**src/rtl/bus_arb2_rtrack.sv**
```systemverilog
// Two-master bus arbiter with in-order read-response tracking.
// m0 (debug master) normally wins over m1 (CPU data port); a starvation
// counter forces one m1 grant after MAX_BURST consecutive m0 grants while
// m1 waits. Every accepted read pushes the granted master ID into a tag
// FIFO so the in-order responses from the bus unit return to their owner.
module bus_arb2_rtrack #(
    parameter int RD_DEPTH  = 4,
    parameter int MAX_BURST = 8
) (
    input  logic                        clk_i,
    input  logic                        arst_n_i,
    input  logic                        m0_req_i,
    input  logic                        m0_we_i,
    input  logic [31:0]                 m0_addr_bi,
    input  logic [3:0]                  m0_be_bi,
    input  logic [31:0]                 m0_wdata_bi,
    output logic                        m0_ack_o,
    output logic                        m0_resp_o,
    output logic [31:0]                 m0_rdata_bo,
    input  logic                        m1_req_i,
    input  logic                        m1_we_i,
    input  logic [31:0]                 m1_addr_bi,
    input  logic [3:0]                  m1_be_bi,
    input  logic [31:0]                 m1_wdata_bi,
    output logic                        m1_ack_o,
    output logic                        m1_resp_o,
    output logic [31:0]                 m1_rdata_bo,
    output logic                        s_req_o,
    output logic                        s_we_o,
    output logic [31:0]                 s_addr_bo,
    output logic [3:0]                  s_be_bo,
    output logic [31:0]                 s_wdata_bo,
    input  logic                        s_ack_i,
    input  logic                        s_resp_i,
    input  logic [31:0]                 s_rdata_bi,
    output logic [$clog2(RD_DEPTH):0]   outstanding_bo,
    output logic                        err_o
);

    localparam int PW = $clog2(RD_DEPTH);
    localparam int CW = PW + 1;
    localparam int SW = $clog2(MAX_BURST + 1);
    localparam logic [CW-1:0] FULL_CNT = CW'(RD_DEPTH);
    localparam logic [SW-1:0] SAT_CNT  = SW'(MAX_BURST);

    logic [CW-1:0]       count_q, count_d;
    logic [PW-1:0]       wr_ptr_q, wr_ptr_d;
    logic [PW-1:0]       rd_ptr_q, rd_ptr_d;
    logic [RD_DEPTH-1:0] tags_q, tags_d;
    logic [SW-1:0]       starve_q, starve_d;
    logic                err_q, err_d;

    logic full, m0_cand, m1_cand, gnt0, gnt1;
    logic push, pop, orphan, head_id;

    // Arbitration and request mux; reset forces the bus side idle.
    always_comb begin
        full    = (count_q == FULL_CNT);
        // The full check uses only the registered count, so a same-cycle
        // pop does not unblock a read.
        m0_cand = arst_n_i & m0_req_i & (m0_we_i | ~full);
        m1_cand = arst_n_i & m1_req_i & (m1_we_i | ~full);
        gnt1    = m1_cand & ((starve_q == SAT_CNT) | ~m0_cand);
        gnt0    = m0_cand & ~gnt1;

        s_req_o    = 1'b0;
        s_we_o     = 1'b0;
        s_addr_bo  = '0;
        s_be_bo    = '0;
        s_wdata_bo = '0;
        if (gnt0) begin
            s_req_o    = 1'b1;
            s_we_o     = m0_we_i;
            s_addr_bo  = m0_addr_bi;
            s_be_bo    = m0_be_bi;
            s_wdata_bo = m0_wdata_bi;
        end else if (gnt1) begin
            s_req_o    = 1'b1;
            s_we_o     = m1_we_i;
            s_addr_bo  = m1_addr_bi;
            s_be_bo    = m1_be_bi;
            s_wdata_bo = m1_wdata_bi;
        end
        m0_ack_o = gnt0 & s_ack_i;
        m1_ack_o = gnt1 & s_ack_i;
    end

    // Response routing off the FIFO head; responses with nothing in flight are dropped.
    always_comb begin
        head_id     = tags_q[rd_ptr_q];
        pop         = arst_n_i & s_resp_i & (count_q != '0);
        orphan      = arst_n_i & s_resp_i & (count_q == '0);
        m0_resp_o   = pop & ~head_id;
        m1_resp_o   = pop & head_id;
        m0_rdata_bo = m0_resp_o ? s_rdata_bi : 32'h0;
        m1_rdata_bo = m1_resp_o ? s_rdata_bi : 32'h0;
    end

    // Next-state for the tag FIFO, starvation counter and sticky error.
    always_comb begin
        push     = s_req_o & s_ack_i & ~s_we_o;
        tags_d   = tags_q;
        wr_ptr_d = wr_ptr_q;
        rd_ptr_d = rd_ptr_q;
        count_d  = count_q;
        if (push) begin
            tags_d[wr_ptr_q] = gnt1;
            wr_ptr_d         = wr_ptr_q + PW'(1);
        end
        if (pop) begin
            rd_ptr_d = rd_ptr_q + PW'(1);
        end
        case ({push, pop})
            2'b10:   count_d = count_q + CW'(1);
            2'b01:   count_d = count_q - CW'(1);
            default: count_d = count_q;
        endcase

        starve_d = starve_q;
        if (!m1_req_i || (gnt1 && s_ack_i)) begin
            starve_d = '0;
        end else if (gnt0 && s_ack_i && (starve_q != SAT_CNT)) begin
            starve_d = starve_q + SW'(1);
        end

        err_d = err_q | orphan;
    end

    // Control state; reset discards all tags in flight.
    always_ff @(posedge clk_i or negedge arst_n_i) begin
        if (!arst_n_i) begin
            count_q  <= '0;
            wr_ptr_q <= '0;
            rd_ptr_q <= '0;
            starve_q <= '0;
            err_q    <= 1'b0;
        end else begin
            count_q  <= count_d;
            wr_ptr_q <= wr_ptr_d;
            rd_ptr_q <= rd_ptr_d;
            starve_q <= starve_d;
            err_q    <= err_d;
        end
    end

    // Tag storage; entries are only meaningful between push and pop.
    always_ff @(posedge clk_i) begin
        tags_q <= tags_d;
    end

    assign outstanding_bo = count_q;
    assign err_o          = err_q;

endmodule

```
**config.mk**
```make
export PLATFORM = asap7
export DESIGN_NAME = bus_arb2_rtrack
export DESIGN_NICKNAME = d
export VERILOG_FILES = /design/src/rtl/bus_arb2_rtrack.sv
export SDC_FILE = /design/constraint.sdc
export NUM_CORES = 1
export LEC_CHECK = 0
export BUFFER_PORTS_ARGS = -buffer_cell BUFx4_ASAP7_75t_R
export CORE_MARGIN = 2
export CORE_UTILIZATION = 37
export CORNER = TC
export DETAILED_ROUTE_END_ITERATION = 10
export GPL_TIMING_DRIVEN = 0
export PLACE_DENSITY = 0.88
export RECOVER_POWER = 25
export SETUP_SLACK_MARGIN = 10.0
export SLEW_MARGIN = 20
export SYNTH_ARGS = -nofsm -noshare
export SYNTH_HDL_FRONTEND = slang
export SYNTH_SLANG_ARGS = --single-unit
```
**constraint.sdc**
```tcl
# times in ps, capacitances in fF
create_clock -name clk_i -period 570 [get_ports clk_i]
set_input_delay 114 -clock clk_i [delete_from_list [all_inputs] [get_ports clk_i]]
set_output_delay 114 -clock clk_i [all_outputs]
set_load 5 [all_outputs]
```
**After elaboration in Yosys (flattened, before gate mapping)**

Cells that the tools add are included.

- Register bits: 16
- Input port bits: 176
- Output and inout bits: 142
- Word-level logic and storage cells: 73

- Add/subtract/negate cells: 5
- Order comparisons: 3
- Equal/unequal tests: 5
- Multiplexer cells: 20
- Bitwise logic cells: 24
- Reduce and logical (&&, ||, !) cells: 10

Operators with widths:

| cell | count |
|---|---|
| $mux 32 | 6 |
| $mux 4 | 4 |
| $and 1x1->1 | 15 |
| $lt 2x3->1 const B | 2 |
| $mux 1 | 6 |
| $pmux 3 s2 | 1 |
| $not 1->1 | 5 |
| $add 2x1->2 const B | 2 |
| $add 4x1->4 const B | 1 |
| $bwmux 4 | 1 |
| $eq 4x4->1 const B | 1 |
| $logic_and 1x1->1 | 4 |
| $ne 4x4->1 const B | 1 |
| $or 1x1->1 | 4 |
| $reduce_bool 2->1 | 2 |
| $add 3x1->3 const B | 1 |
| $eq 3x3->1 const B | 1 |
| $logic_not 3->1 | 1 |
| $reduce_bool 3->1 | 1 |
| $sub 3x1->3 const B | 1 |
| $bmux 1 s2 | 1 |
| $demux 1 s2 | 1 |
| $eq 2x1->1 const B | 1 |
| $eq 2x2->1 const B | 1 |
| 3 further kinds | 3 |

**Logic depth before layout (Yosys ltp)**

Gate-level depths: netlist (run 1).

- Depth after elaboration: 14
- Mapped depth: 8
- Mapped depth without buffers: 6

**Least setup slack after synthesis (run 1)**

OpenSTA, ideal clock, no wires.

- Path type: input to output
- From: input arst_n_i
- To: output s_addr_bo[22]
- Data arrival time: 285.5 ps
- Required time: 456.0 ps
- Slack: 170.5 ps
- Cell stages on the path: 6
- Buffers on the path: 2
- Path through: NAND2x1 > AO21x2 > OA21x2 > BUFx3 > BUFx2 > AO22x1

- Cells in the longest elaborated chain, start to end: 8
- Elaborated cells between the ends (all ways): 11
- Classes of those cells: mux: 2; bitwise: 9

RTL lines:

| what | line | text |
|---|---|---|
| start, declared | 11 | `input logic arst_n_i,` |
| $and 1x1->1 (2 in a row) | 61 | `m0_cand = arst_n_i & m0_req_i & (m0_we_i \| ~full);` |
| $not 1->1 | 63 | `gnt1 = m1_cand & ((starve_q == SAT_CNT) \| ~m0_cand);` |
| $or 1x1->1 | 63 |  |
| $and 1x1->1 | 63 |  |
| $not 1->1 | 64 | `gnt0 = m0_cand & ~gnt1;` |
| $and 1x1->1 | 64 |  |
| $mux 32 * | 71 | `if (gnt0) begin` |
| end, declared | 30 | `output logic [31:0] s_addr_bo,` |

Mark *: on every way between the ends. The rest lies on a longest branch, timed or not.

**Final worst setup path (run 1)**

- From: input arst_n_i
- To: output s_addr_bo[6]

The elaborated chain is that of the path after synthesis.

==> run summary, run 1 <==
Die footprint = 174 µm²
Outcome = finished, final reports clean
First-pass GRT wire length = 2750 µm
Most frequent cells in the layout = 316 x BUFx4, 59 x AO22x1, 37 x AND2x2
Post-layout nets = 772
Dpl hpwl = 1790 µm
Total grt overflow = 0
Seq pwr share = 0.191
Commonest non-fill, non-tap cell in the layout = BUFx4
Pre-CTS WS = 94.7 ps
Hold_buf cts = 0
Layout Skew = 3.40 ps
Placed Area = 65.9 µm²
Final Cycle Share = 0.869
M3 Usage GRT = 0.209
Crit path top cell by count = BUFx2
Sw Ratio = 0.450
Drt first pass iters = 3
Die Span Y = 13.2 µm
Synthesis-stage register bit count = 16
Area delta synth->final = 112%
DR DRC count = 0
DRT iter0 DRCs = 83
Slew margin rel. = 0.769
RSZ-0062 raised after global routing = no
M2 usage = 0.176
Design area = 66.1 µm²
Cell-internal power = 0.174 mW
Via count = 4388
Critical Path Source Type = input pin
Max_cap viols = 0
Clock power share = 0.062
Synth Cell Area = 31.2 µm²
Rows = 33
Root Buffer = BUFx2
Avg Cell Area, Syn = 0.119 µm²
Fin. max-slew vios = 0
Post-CTS sizing = 0
IO Count = 318
Die width = 13.2 µm
P per Cell Area = 4790 nW/µm²
Critical path launch point = arst_n_i
CP max stage delay = 38 ps
F_max = 2020 MHz
Worst-path fanout max = 16
Crit Path Class = in2out
Antenna Nets Post-Route = 0
Vias in the first global route = 4340
Reported net switching power = 0.142 mW
Setup ws final = 74.7 ps
Min-Delay Path Class = reg2reg
Synth warn = 1
RD Place Congestion = 0.621
Post-Place Cells = 657
Setup TNS = 0 ps
CP max-delay cell = BUFx2
CP arrival = 381 ps
Routed length per instance = 2.92 µm
Worst r2r src = outstanding_bo[0]
Diode count = 0
Core ar. = 81.3 µm²
Starting Density = 0.383
Mapped Cells = 263
Leakage power = 71.9 nW
M4 GRT Util = 0.118
Worst hold margin = 67.8 ps
Crit-path cells = BUFx2 > NAND2x1 > AO21x1 > OA21x2 > BUFx3 > BUFx2 > AO22x2 > BUFx4
Max clock buf depth = 2
Setup violations, final = 0
Post-CTS Setup Bufs = 0
Crit path required time = 456 ps
CTS sink count = 16
Reg2Reg Setup Slack = 252 ps
Maximum vdd ir drop = 2.04 mV
Share of cells above drive strength 1 = 0.694
Crit. End Element = output pin
Largest net degree at the start of global routing = 17
Gate power share = 0.747
Total GRT Usage = 0.129
CTS tree = built
Global-route layer with the greatest usage = M3
H-Tree Level Count = 1
Seq/Total Area, Yosys = 0.183
Hold_sp = tags_q[0]
Drt total wl = 1930 µm
Final Hold Fails = 0
Number of CTS-inserted buffers = 3
Synth cell types = 30
Via density = 6.64
Clk slew on worst S/H paths = 30 ps
Clock Latency Late Sink = 45 ps
Final std cells w/o fill = 661
Min Tclk post-route = 495 ps
IO buf count = 317
Slew @ Worst Pin = 74.1 ps
power by group through the flow:
stage | Combinational [mW] | Sequential, mW | Clock [mW]
floorplan | 0.144 | 0.0600 | 0
global placement | 0.235 | 0.0610 | 0
detailed placement | 0.238 | 0.0614 | 0
CTS | 0.238 | 0.0604 | 0.0199
global route | 0.245 | 0.0611 | 0.0209
finish | 0.236 | 0.0603 | 0.0197
sequential cells by signal (all words and copies together), names as in the netlist:
name / cells
wr_ptr_q: 2
rd_ptr_q: 2
tags_q: 4
starve_q: 4
outstanding_bo: 3
err_o: 1
per-stage QoR:
stage                util  total power, mW
floorplan               -            0.204
global placement    0.811            0.296
detailed placement  0.811            0.299
CTS                 0.815            0.318
global route        0.812            0.327
finish              0.812            0.316
critical path: cells and delay by family:
family / cells / cell delay, ps
buffers and inverters: 4 / 132
AOI/OAI and AO/OA: 3 / 99
and+or+nand+nor: 1 / 30
logic make-up (layout without fill, tap and decap cells):
logic type / count (synthesis) / after routing / share of synthesized area
AO/OA/AOI/OAI: 97 / 97 / 0.398
XOR/XNOR: 7 / 7 / 0.0370
buffers and inverters: 41 / 362 / 0.0907
flip-flops: 16 / 16 / 0.183
other: 1 / 12 / 0.00140
AND/OR/NAND/NOR: 101 / 101 / 0.290
layout make-up:
| type | count | area (µm²) |
|---|---|---|
| buffer | 27 | 2.06 |
| clock buffer | 4 | 0.335 |
| fill | 445 | 15.3 |
| inverter | 14 | 0.612 |
| multi-input combinational | 205 | 22.6 |
| sequential | 16 | 5.72 |
| tap | 66 | 1.92 |
| tie | 12 | 0.525 |
| timing repair buffer | 317 | 32.3 |
layer usage:
metal	part of all wire	wire length, µm
M2	0.22	421
M3	0.37	720
M4	0.19	367
M5	0.22	422
M6	0	0
M7	0	0
cells in the mapped netlist (all sizes together):
cell type / count / share of area
AO22: 69 / 0.30
AND2: 38 / 0.11
AND3: 35 / 0.099
BUF: 27 / 0.071
INV: 14 / 0.020
AO21: 13 / 0.039
DFFASRHQN: 12 / 0.15
NAND2: 8 / 0.022
AND4: 7 / 0.023
XNOR2: 7 / 0.037
NOR2: 6 / 0.017
AOI21: 5 / 0.019
DFFHQN: 4 / 0.037
OR3: 4 / 0.011
AOI211: 2 / 0.011
OA211: 2 / 0.0075
OA21: 2 / 0.0065
OAI21: 2 / 0.0075
OR2: 2 / 0.0056
AO211: 1 / 0.0075
AOI22: 1 / 0.0047
OR5: 1 / 0.0037
TIEHI: 1 / 0.0014
path summary, 6_finish.rpt:
| check | endpoint | cells after the start |
|---|---|---|
| setup / recovery | s_addr_bo[6] | 8 |
| hold / removal | tags_q[0] | 2 |
| setup reg to reg | outstanding_bo[1] | 7 |
| hold reg to reg | tags_q[0] | 2 |
| max in group asynchronous | starve_q[1] | 1 |
| min in group asynchronous | err_o | 1 |
Power figures use the tool's default switching activity.
==> inputs of run 2 (changes only) <==
--- a/config.mk
+++ b/config.mk
@@ -5,13 +5,13 @@
 export SDC_FILE = /design/constraint.sdc
 export NUM_CORES = 1
 export LEC_CHECK = 0
-export BUFFER_PORTS_ARGS = -buffer_cell BUFx4_ASAP7_75t_R
 export CORE_MARGIN = 2
-export CORE_UTILIZATION = 37
+export CORE_UTILIZATION = 65
 export CORNER = TC
 export DETAILED_ROUTE_END_ITERATION = 10
+export DONT_BUFFER_PORTS = 1
 export GPL_TIMING_DRIVEN = 0
-export PLACE_DENSITY = 0.88
+export PLACE_DENSITY = 0.84
 export RECOVER_POWER = 25
 export SETUP_SLACK_MARGIN = 10.0
 export SLEW_MARGIN = 20
==> run summary, run 2 (synthesis gave the netlist of run 1 again) <==
First-pass GRT wire length = 2120 µm (-23%)
CP arrival = 368 ps (-14 ps)
Via count = 3144 (-28%)
Rows = 25 (-24%)
Total GRT Usage = 0.148 (+0.0190)
Routed length per instance = 4.80 µm (+64%)
Starting Density = 0.673 (+0.290)
Maximum vdd ir drop = 1.42 mV (-30%)
Placed Area = 33.1 µm² (-50%)
Clock Latency Late Sink = 45 ps (about the same)
Number of CTS-inserted buffers = 3 (unchanged)
Pre-CTS WS = 155 ps (+60.2 ps)
Design area = 33.3 µm² (-50%)
Crit-path cells = AND2x2 > AO21x1 > OA21x2 > BUFx3 > BUFx3 > AO22x1
Vias in the first global route = 2807 (-35%)
Critical path buffers and inverters = 2 (-2)
Fillers = 270 (-39%)
Final Cycle Share = 0.845 (-0.0242)
Die footprint = 119 µm² (-31%)
Share of cells above drive strength 1 = 0.345 (-0.349)
Diode count = 0 (unchanged)
Outcome = finished, final reports clean
Leakage power = 25.1 nW (-65%)
Crit. path cell count = 6 (-2)
Final Util = 0.718 (-0.0940)
CP delay by family, top = compound AO/OA/AOI/OAI gates
Final Hold Fails = 0 (unchanged)
Setup violations, final = 0 (unchanged)
Largest net degree at the start of global routing = 17 (unchanged)
Max clock buf depth = 2 (unchanged)
Min-Delay Path Class = in2async
Drt total wl = 1580 µm (-18%)
Antenna Nets Post-Route = 0 (unchanged)
Min Tclk post-route = 482 ps (-13.8 ps)
Post-CTS sizing = 0 (unchanged)
Worst r2r src = outstanding_bo[0]
Slew margin rel. = 0.781 (+0.0124)
CP max stage delay = 86 ps (+48 ps)
Crit. End Element = output pin
Total grt overflow = 0 (unchanged)
CTS sink count = 16 (unchanged)
Post-Place Cells = 324 (-51%)
Critical Path Source Type = flop
H-Tree Level Count = 1 (unchanged)
CTS tree = built
Core ar. = 46.3 µm² (-43%)
IO buf count = 0 (-100%)
Setup TNS = 0 ps (unchanged)
Clk slew on worst S/H paths = 30 ps (about the same)
Drt first pass iters = 4 (+1)
Post-layout nets = 455 (-41%)
Area delta synth->final = 6.69%
Setup ws final = 88.5 ps (+13.8 ps)
RSZ-0062 raised after global routing = no
Crit Path Class = reg2out
Crit path required time = 456 ps (about the same)
F_max = 2080 MHz (+2.9%)
Root Buffer = BUFx2
Max_cap viols = 0 (unchanged)
Hold_buf cts = 0 (unchanged)
DRT iter0 DRCs = 105 (+27%)
Crit path top cell by count = BUFx3
Via density = 9.59 (+44%)
IO Count = 318 (unchanged)
Final std cells w/o fill = 328 (-50%)
Die width = 10.9 µm (-17%)
CP max-delay cell = DFFASRHQNx1
DR DRC count = 0 (unchanged)
R2r worst-path depth = 7 (unchanged)
Reg2Reg Setup Slack = 241 ps (-11 ps)
Layout Skew = 3.86 ps (+0.453 ps)
Slew @ Worst Pin = 70.1 ps (-3.95 ps)
Worst R2R End = outstanding_bo[1]
RD Place Congestion = 0.681 (+9.7%)
Most frequent cells in the layout = 59 x AO22x1, 38 x AND2x2, 34 x AND3x1
P per Cell Area = 7180 nW/µm² (+50%)
Die Span Y = 10.9 µm (-17%)
Worst-path fanout max = 10 (-6)
Dpl hpwl = 1430 µm (-20%)
Post-CTS Setup Bufs = 0 (unchanged)
Commonest non-fill, non-tap cell in the layout = AO22x1
Fin. max-slew vios = 0 (unchanged)
-- run 2: power breakdown --
| part | leakage (nW) | switching (mW) | internal, mW |
|---|---|---|---|
| logic | 21.7 | 0.105 | 0.0512 |
| registers | 2.91 | 0.0127 | 0.0475 |
| clock network | 0.443 | 0.0110 | 0.0113 |
-- run 2: through the flow --
step	hold slack, ps	power, mW
after global placement	68.0	0.217
after floorplan	66.5	0.204
after CTS	40.2	0.241
final	40.7	0.239
after detailed placement	67.8	0.219
after global routing	37.6	0.245
-- run 2: per-layer routing --
metal | global-route usage | wire length [µm] | vias to the layer above
M2 | 0.212 | 333 | 1432
M4 | 0.206 | 466 | 203
M6 | 0 | 0 | 0
M5 | 0.119 | 243 | 2
M1 | - | - | 988
M7 | 0 | 0 | -
M3 | 0.218 | 531 | 519
-- run 2: final cells by class --
class                      count  area, µm²  share of cell area
multi-input combinational    205       22.5               0.677
inverter                      14      0.612              0.0184
buffer                        27       2.04              0.0614
tie                           12      0.525              0.0158
tap                           50       1.46              0.0438
clock buffer                   4      0.394              0.0118
sequential                    16       5.72               0.172
-- run 2: worst max-delay path by stage --
stage	startpoint	to	slack, ps
global route	outstanding_bo[0]	s_addr_bo[23]	78
CTS	outstanding_bo[0]	s_addr_bo[24]	104
global placement	arst_n_i	s_addr_bo[23]	156
floorplan	arst_n_i	s_addr_bo[22]	170
detailed placement	arst_n_i	s_addr_bo[24]	155
finish	outstanding_bo[0]	s_wdata_bo[22]	88
==> inputs of run 3 (changes only) <==
--- a/config.mk
+++ b/config.mk
@@ -6,12 +6,12 @@
 export NUM_CORES = 1
 export LEC_CHECK = 0
 export CORE_MARGIN = 2
-export CORE_UTILIZATION = 65
+export CORE_UTILIZATION = 64
 export CORNER = TC
 export DETAILED_ROUTE_END_ITERATION = 10
 export DONT_BUFFER_PORTS = 1
 export GPL_TIMING_DRIVEN = 0
-export PLACE_DENSITY = 0.84
+export PLACE_DENSITY = 0.82
 export RECOVER_POWER = 25
 export SETUP_SLACK_MARGIN = 10.0
 export SLEW_MARGIN = 20
==> constraint.sdc (replaced) <==
# times in ps, capacitances in fF
create_clock -name clk_i -period 500 [get_ports clk_i]
set_input_delay 100 -clock clk_i [delete_from_list [all_inputs] [get_ports clk_i]]
set_output_delay 100 -clock clk_i [all_outputs]
set_load 5 [all_outputs]
==> run summary, run 3 (synthesis gave the netlist of run 1 again) <==
CP max stage delay = 83 ps (-3 ps)
CTS sink count = 16 (unchanged)
Worst-path fanout max = 10 (unchanged)
Setup ws final = 42.5 ps (-46.0 ps)
Critical path launch point = outstanding_bo[0]
Cell-internal power = 0.119 mW (+8.0%)
Core ar. = 46.7 µm² (+0.79%)
Post-Place Cells = 324 (unchanged)
Max clock buf depth = 2 (unchanged)
Layout Skew = 2.98 ps (-0.880 ps)
Final Hold Fails = 0 (unchanged)
First-pass GRT wire length = 2030 µm (-4.5%)
Leakage power = 24.9 nW (-0.95%)
Clock Latency Late Sink = 43 ps (-2 ps)
CP max-delay cell = DFFASRHQNx1
IO Count = 318 (unchanged)
Starting Density = 0.668 (-0.00527)
Clk slew on worst S/H paths = 28 ps (-2 ps)
Crit. End Element = output pin
Pre-CTS WS = 107 ps (-48.3 ps)
Antenna Nets Post-Route = 0 (unchanged)
DR DRC count = 0 (unchanged)
Largest net degree at the start of global routing = 17 (unchanged)
Drt first pass iters = 4 (unchanged)
Area delta synth->final = 6.13%
RD Place Congestion = 0.677 (-0.63%)
Rows = 25 (unchanged)
Placed Area = 33.1 µm² (unchanged)
Slew @ Worst Pin = 66.8 ps (-3.34 ps)
Min Tclk post-route = 458 ps
Reported net switching power = 0.144 mW (+12%)
Final Util = 0.709 (-0.00936)
Routed length per instance = 4.53 µm (-5.7%)
Reg2Reg Setup Slack = 174 ps (-67 ps)
Worst hold margin = 29.0 ps (-11.7 ps)
Total power = 0.263 mW (+10%)
Final std cells w/o fill = 327 (-0.30%)
P per Cell Area = 7950 nW/µm² (+11%)
Clock power share = 0.068 (-0.025)
Hold_buf cts = 0 (unchanged)
R2r worst-path depth = 7 (unchanged)
Diode count = 0 (unchanged)
Die footprint = 121 µm² (+0.97%)
Critical Path Source Type = flop
Fin. max-slew vios = 0 (unchanged)
F_max = 2190 MHz
Share of cells above drive strength 1 = 0.343 (-0.00236)
Gate power share = 0.672 (+0.017)
H-Tree Level Count = 1 (unchanged)
Root Buffer = BUFx2
Die Span Y = 11.0 µm (+0.49%)
Die width = 11.0 µm (+0.49%)
CTS tree = built
Final Cycle Share = 0.915
Vias in the first global route = 2855 (+1.7%)
Setup violations, final = 0 (unchanged)
Seq pwr share = 0.260 (+0.008)
Via count = 2997 (-4.7%)
Post-CTS Setup Bufs = 0 (unchanged)
Sw Ratio = 0.548 (+0.00892)
Setup TNS = 0 ps (unchanged)
Post-layout nets = 455 (unchanged)
Crit path capture = s_addr_bo[22]
Total GRT Usage = 0.137 (-0.0106)
Min-Delay Path Class = in2async
CP arrival = 358 ps (-10 ps)
Post-CTS sizing = 0 (unchanged)
Total grt overflow = 0 (unchanged)
Crit path required time = 400 ps (-56 ps)
DRT iter0 DRCs = 116 (+10%)
Maximum vdd ir drop = 1.73 mV (+22%)
Worst r2r src = outstanding_bo[0]
Via density = 9.17 (-4.4%)
Drt total wl = 1480 µm (-6.0%)
IO buf count = 0 (unchanged)
Most frequent cells in the layout = 59 x AO22x1, 38 x AND2x2, 34 x AND3x1
Crit-path cells = AND2x2 > AO21x1 > OA21x2 > BUFx3 > BUFx2 > AO22x1
Fillers = 262 (-3.0%)
Dpl hpwl = 1370 µm (-4.3%)
Crit Path Class = reg2out
Outcome = finished, final reports clean
Worst R2R End = outstanding_bo[1]
Design area = 33.1 µm² (-0.53%)
Max_cap viols = 0 (unchanged)
Number of CTS-inserted buffers = 3 (unchanged)
Commonest non-fill, non-tap cell in the layout = AO22x1
RSZ-0062 raised after global routing = no
Slew margin rel. = 0.791 (+0.0104)
==> run 3: cell count changes in the layout (fill, tap and decap cells not counted), sizes merged <==
cell	previous run	this run
BUF	31	30
==> run 3: worst max-delay path: cells and delay by family (launching register included) <==
kind                   cells  cell delay [ps]
DFF                        1               83
AOI/OAI and AO/OA          3              120
and+or+nand+nor            1               47
buffers and inverters      2               61
==> run 3: worst min path at each step <==
| stage | startpoint | depth (start not counted) | slack (ps) | endpoint |
|---|---|---|---|---|
| after detailed placement | tags_q[0] | 2 | 69 | tags_q[0] |
| after global routing | arst_n_i | 0 | 25 | outstanding_bo[2] |
| after CTS | arst_n_i | 0 | 28 | rd_ptr_q[1] |
| after global placement | tags_q[3] | 2 | 69 | tags_q[3] |
| final | arst_n_i | 0 | 29 | outstanding_bo[2] |
| after floorplan | tags_q[0] | 2 | 67 | tags_q[0] |
==> run 3: power groups by stage <==
stage / Sequential, mW / Clock (mW) / Combinational (mW)
5_1_grt: 0.0694 / 0.0194 / 0.183
4_1_cts: 0.0690 / 0.0181 / 0.179
3_3_place_gp: 0.0701 / 0 / 0.177
3_5_place_dp: 0.0703 / 0 / 0.179
6_report: 0.0684 / 0.0178 / 0.177
2_1_floorplan: 0.0684 / 0 / 0.164
==> run 3: layout make-up <==
cell class / instances / area [µm²] / area share
Multi-Input combinational cell: 205 / 22.5 / 0.680
Clock buffer: 3 / 0.219 / 0.00661
Tie cell: 12 / 0.525 / 0.0159
Inverter: 14 / 0.612 / 0.0185
Sequential cell: 16 / 5.72 / 0.173
Buffer: 27 / 2.04 / 0.0617
Tap cell: 50 / 1.46 / 0.0441
==> run 3: metal layers <==
layer | routed length, µm | part of all wire | vias up | global-route usage
M7 | 0 | 0 | - | 0
M6 | 0 | 0 | 0 | 0
M5 | 245 | 0.17 | 0 | 0.114
M4 | 361 | 0.24 | 207 | 0.166
M3 | 543 | 0.37 | 469 | 0.225
M2 | 330 | 0.22 | 1333 | 0.190
M1 | - | - | 988 | -
